<file path="config.mk">
export PLATFORM = ihp-sg13g2
export DESIGN_NAME = mult_arbiter
export DESIGN_NICKNAME = d
export VERILOG_FILES = /design/src/rtl/mult_pkg.sv /design/src/rtl/rr_pick.sv /design/src/rtl/umultiplier.sv /design/src/rtl/mult_arbiter.sv
export SDC_FILE = /design/constraint.sdc
export NUM_CORES = 2
export LEC_CHECK = 0
export BUFFER_PORTS_ARGS = -buffer_cell sg13g2_buf_2
export CELL_PAD_IN_SITES_DETAIL_PLACEMENT = 0
export CELL_PAD_IN_SITES_GLOBAL_PLACEMENT = 1
export CORE_UTILIZATION = 50
export DETAILED_ROUTE_END_ITERATION = 16
export GPL_ROUTABILITY_DRIVEN = 1
export GPL_TIMING_DRIVEN = 1
export PLACE_DENSITY_LB_ADDON = 0.08
export SLEW_MARGIN = 30
export SYNTH_ARGS = -nofsm -noshare
export SYNTH_HDL_FRONTEND = slang
export SYNTH_SLANG_ARGS = --single-unit
export TNS_END_PERCENT = 5
</file>
<file path="constraint.sdc">
create_clock -name clk -period 7.64 [get_ports clk]
set_clock_uncertainty 0.2 [all_clocks]
set_input_delay 0.382 -clock clk [delete_from_list [all_inputs] [get_ports clk]]
set_output_delay 0.382 -clock clk [all_outputs]
set_load 0.01 [all_outputs]
</file>
<file path="src/rtl/mult_pkg.sv">
// mult_pkg: shared multiplier widths and the operation tag carried alongside products
package mult_pkg;
    localparam int MULT_W = 32;
    localparam int PROD_W = 64;
    localparam int TAG_IDXW = 3;
    typedef struct packed {
        logic valid;
        logic [TAG_IDXW-1:0] idx;
    } mult_tag_t;
endpackage

</file>
<file path="src/rtl/rr_pick.sv">
// rr_pick: first valid requester found scanning upward from ptr with wrap-around
module rr_pick #(
    parameter int N = 4,
    localparam int W = $clog2(N)
) (
    input  logic [N-1:0] valid,
    input  logic [W-1:0] ptr,
    output logic [N-1:0] grant,
    output logic [W-1:0] idx,
    output logic any
);
    logic [W-1:0] lo, hi;
    logic lo_any, hi_any;
    // lowest valid at or above ptr wins; otherwise wrap to the lowest valid overall
    always_comb begin
        lo = '0;
        hi = '0;
        lo_any = 1'b0;
        hi_any = 1'b0;
        for (int j = N - 1; j >= 0; j--) begin
            if (valid[j]) begin
                lo = W'(j);
                lo_any = 1'b1;
            end
            if (valid[j] && W'(j) >= ptr) begin
                hi = W'(j);
                hi_any = 1'b1;
            end
        end
        idx = hi_any ? hi : lo;
        any = lo_any;
        grant = lo_any ? (N'(1) << idx) : '0;
    end
endmodule

</file>
<file path="src/rtl/umultiplier.sv">
// umultiplier: unsigned 32x32 multiplier with a fixed LAT-stage output pipeline and no reset
module umultiplier
    import mult_pkg::*;
#(
    parameter int LAT = 1
) (
    input  logic clk,
    input  logic [MULT_W-1:0] in1,
    input  logic [MULT_W-1:0] in2,
    output logic [PROD_W-1:0] out
);
    logic [PROD_W-1:0] pipe [LAT];
    // full-width product enters stage 0 and shifts toward the output
    always_ff @(posedge clk) begin
        pipe[0] <= PROD_W'(in1) * PROD_W'(in2);
        for (int i = 1; i < LAT; i++) pipe[i] <= pipe[i-1];
    end
    assign out = pipe[LAT-1];
endmodule

</file>
<file path="src/rtl/mult_arbiter.sv">
// mult_arbiter: round-robin sharing of one pipelined multiplier with tagged product return
module mult_arbiter
    import mult_pkg::*;
#(
    parameter int NREQ = 4,
    parameter int MULT_LAT = 1,
    localparam int IDXW = $clog2(NREQ)
) (
    input  logic clk,
    input  logic rst,
    input  logic [NREQ-1:0] req_valid,
    input  logic [MULT_W*NREQ-1:0] req_in1,
    input  logic [MULT_W*NREQ-1:0] req_in2,
    output logic [NREQ-1:0] req_ready,
    output logic [NREQ-1:0] rsp_valid,
    output logic [PROD_W-1:0] rsp_data,
    output logic [3:0] in_flight,
    output logic busy
);
    logic [IDXW-1:0] ptr, win;
    logic [NREQ-1:0] grant;
    logic any, xfer;
    logic [MULT_W-1:0] in1, in2;
    mult_tag_t tags [MULT_LAT];

    rr_pick #(.N(NREQ)) u_pick (
        .valid(req_valid),
        .ptr(ptr),
        .grant(grant),
        .idx(win),
        .any(any)
    );

    umultiplier #(.LAT(MULT_LAT)) u_mult (
        .clk(clk),
        .in1(in1),
        .in2(in2),
        .out(rsp_data)
    );

    assign req_ready = rst ? '0 : grant;
    assign xfer = any & ~rst;
    assign busy = in_flight != 4'd0;

    // winner's operands feed the multiplier; zero when nobody is granted
    always_comb begin
        in1 = '0;
        in2 = '0;
        for (int i = 0; i < NREQ; i++) begin
            if (req_ready[i]) begin
                in1 = req_in1[MULT_W*i +: MULT_W];
                in2 = req_in2[MULT_W*i +: MULT_W];
            end
        end
    end

    // pointer advance past the winner and tag shift aligned with the multiplier pipeline
    always_ff @(posedge clk or posedge rst) begin
        if (rst) begin
            ptr <= '0;
            for (int i = 0; i < MULT_LAT; i++) tags[i] <= '0;
        end else begin
            if (xfer) ptr <= (win == IDXW'(NREQ - 1)) ? '0 : win + 1'b1;
            tags[0] <= '{valid: xfer, idx: TAG_IDXW'(win)};
            for (int i = 1; i < MULT_LAT; i++) tags[i] <= tags[i-1];
        end
    end

    // retiring tag steers the response pulse and in-flight count is the number of live tags
    always_comb begin
        rsp_valid = '0;
        in_flight = '0;
        for (int i = 0; i < NREQ; i++)
            rsp_valid[i] = tags[MULT_LAT-1].valid && tags[MULT_LAT-1].idx == TAG_IDXW'(i);
        for (int i = 0; i < MULT_LAT; i++) in_flight = in_flight + 4'(tags[i].valid);
    end
endmodule

</file>
==> impl_metrics.toml <==
[routing]
first_pass_iters = 5
via_per_inst = 6.88
drc = 0
first_iter_violations = 6725
drt_wl_total_um = 348000
ant_nets = 0
vias = 69800
drt-wirelength-per-cell_um = 34.3

[sta]
max_freq_ghz = 0.137
period_share_pct = 95.2
rsz0062_at_grt = "true"
drv_slew = 0
drv_fanout = 1
fin_setup_tns_ns = 0
slew_headroom_pct = 74.7
worstMarginPinSlew_ns = 0.634
setup_viol = 0
finalCriticalPeriod_ns = 7.28
hold_viol_final = 0

[place]
dp.cells = 9569
hpwl_um = 297000
gp_congestion = 0.684
io_buffers = 335

[clocking]
cts_max_path_buffers = 2
cts_hold_buf = 0
tritoncts = "done"
root_buffer = "buf_16"
h-tree-depth = 4
insertion_delay_ns = 0.27
cts_inserted_buffers = 17
clock_sinks = 69
clk_pin_slew_ns = 0.04

[floorplanning]
io_pins = 339
start_util_pct = 50.5
die-area_um2 = 238000
num_tap_cells = 0
chipHeight_um = 488
die_w_um = 488
coreArea_um2 = 204000
rows = 119

[cells_and_area]
nNetsFinal = 10400
multiInputGateArea_um2 = 84400
nFillCells = 13100
layout.area.seq_um2 = 3380
final_cell_mix = "xnor2_1 (1,354), nand2_1 (1,224), buf_1 (1,024)"
final_cells = 10100
final_common_cell = "xnor2_1"
area_delta_synth_final_pct = 3.01
layout-drive-gt1-share_pct = 10.3

[pwr]
swShare_pct = 55.9
p_leak_nw = 6460
p_per_area_nw_per_um2 = 172
combPwrFrac_pct = 91.7
clockPowerShare_pct = 3.1
pwr-share-seq_pct = 5.3
p_sw_w = 0.0102
p_int_w = 0.00800
vdd_ir_drop_max_uv = 11100

[synth]
synth_area_per_cell_um2 = 10.6
synth-seq-cells = 69
netlist_area_um2 = 103000
ys_seq_area_share_pct = 3.29
ys_types = 44
yosys_warnings = 1
synth_cells = 9732

[global_routing]
overflow = 0
antenna_found_initial = 10
gr-usage-all-layers_pct = 17.9
grt_pass1_vias = 60900
grt_max_degree = 17
grt_pass1_wl_um = 479000

[flow_run]
drv_cap = 0

[worst_setup_path]
cp.required_ns = 7.58
critPathMaxStageDelay_ns = 0.31
critical_path_class = "in -> reg"
start_kind = "primary input"
crit_fanout = 8
critPathArrivalTime_ns = 7.22
end_kind = "register"
crit_path_top_delay_cell = "o21ai_1"
crit_top_cell = "a22oi_1"

[outcome]
status = "complete, but fails checks"
violations = "max-fanout violations"

[min_path]
hold_path.class = "reg -> reg"
[critical path, delay by kind of cell]
| kind | cells | cell delay, ns |
|---|---|---|
| and+or+nand+nor | 15 | 2.16 |
| buffers and inverters | 14 | 1.60 |
| AOI/OAI and AO/OA | 19 | 2.50 |
| xor gates and xnor gates | 3 | 0.53 |
[Yosys cell counts (all sizes together)]
cell / n / area share (%)
nand4: 113 / 1.2
nor4: 99 / 1.1
or4: 24 / 0.34
nor2b: 127 / 1.1
o21ai: 820 / 7.2
xor2: 416 / 5.9
nor2: 794 / 5.6
dfrbpq: 69 / 3.3
xnor2: 1354 / 19
a221oi: 146 / 2.1
mux2: 32 / 0.57
nand3: 330 / 2.9
tielo: 1 / 0.0071
buf: 1510 / 15
nand3b: 16 / 0.20
nand2b: 179 / 1.6
and4: 47 / 0.66
a22oi: 526 / 5.6
a21o: 361 / 4.5
and2: 244 / 2.2
or3: 102 / 1.3
a21oi: 641 / 5.7
nand2: 1269 / 9.0
or2: 162 / 1.4
tiehi: 1 / 0.0071
nor3: 135 / 1.2
inv: 141 / 0.75
and3: 73 / 0.90
[final cells by class]
class	instances	area share (%)
antenna	5	0.0257
clock buffer	17	0.729
clock inverter	11	0.0566
inverter	141	0.732
multi-input combinational	8010	79.8
sequential	69	3.19
tie	67	0.459
timing repair buffer	1824	15.0
[flip-flops by register name, indices dropped and copies added (netlist names)]
register     flops
tags             3
ptr              2
u_mult.pipe     64
[timing repair]
action	in CTS	in global routing
pin swaps	22	385
setup endpoints to repair	10	15
endpoints found under the hold margin	0	0
resized for setup	15	358
setup buffers	27	515
[metal layers]
| metal | vias up | global-route usage, % | wire length [um] |
|---|---|---|---|
| Metal5 | - | 0.821 | 5820 |
| Metal1 | 33100 | - | - |
| Metal3 | 4382 | 28.2 | 148000 |
| Metal2 | 32000 | 39.9 | 148000 |
| Metal4 | 378 | 4.06 | 46700 |
[path summary, 6_finish.rpt]
kind	to	slack, ns	startpoint	cells after the start
min	ptr[0]	0.13	ptr[0]	2
max in group asynchronous	ptr[0]	6.82	rst	2
min in group asynchronous	tags[0]	0.39	rst	2
min reg2reg	ptr[0]	0.13	ptr[0]	2
max	u_mult.pipe[0][63]	0.36	req_valid[2]	51
max reg2reg	u_mult.pipe[0][63]	0.38	ptr[0]	52
[power groups by stage]
stage / Sequential, W / Combinational (W) / Clock [W]
after floorplan: 0.000984 / 0.0121 / 0
after global placement: 0.000964 / 0.0149 / 0
after detailed placement: 0.000963 / 0.0151 / 0
after CTS: 0.000958 / 0.0152 / 0.000579
after global routing: 0.000966 / 0.0181 / 0.000603
final: 0.000957 / 0.0166 / 0.000558
[stage by stage]
stage          cell area, um^2  total power, W  utilization, %  worst slack, ns  hold slack [ns]
2_1_floorplan           103000          0.0130               -             1.68            0.194
3_3_place_gp             98700          0.0158            48.5           -0.340            0.101
3_5_place_dp             98700          0.0161            48.5           -0.382            0.111
4_1_cts                  99900          0.0168            49.1          -0.0547           0.0265
5_1_grt                 106000          0.0197            52.0           -0.180           0.0476
6_report                106000          0.0182            52.0            0.364            0.135
[cells by family (layout without fill, tap and decap cells)]
logic type	after synthesis	in the layout	share of synthesized area [%]
muxes	32	32	0.565
buffers and inverters	1651	1993	15.3
AOI/OAI and AO/OA	2494	2494	25.1
DFF	69	69	3.29
other	2	72	0.0141
and+or+nand+nor	3714	3714	30.7
xor gates and xnor gates	1770	1770	25.0
Note: power is estimated with default switching activity, not from simulation.
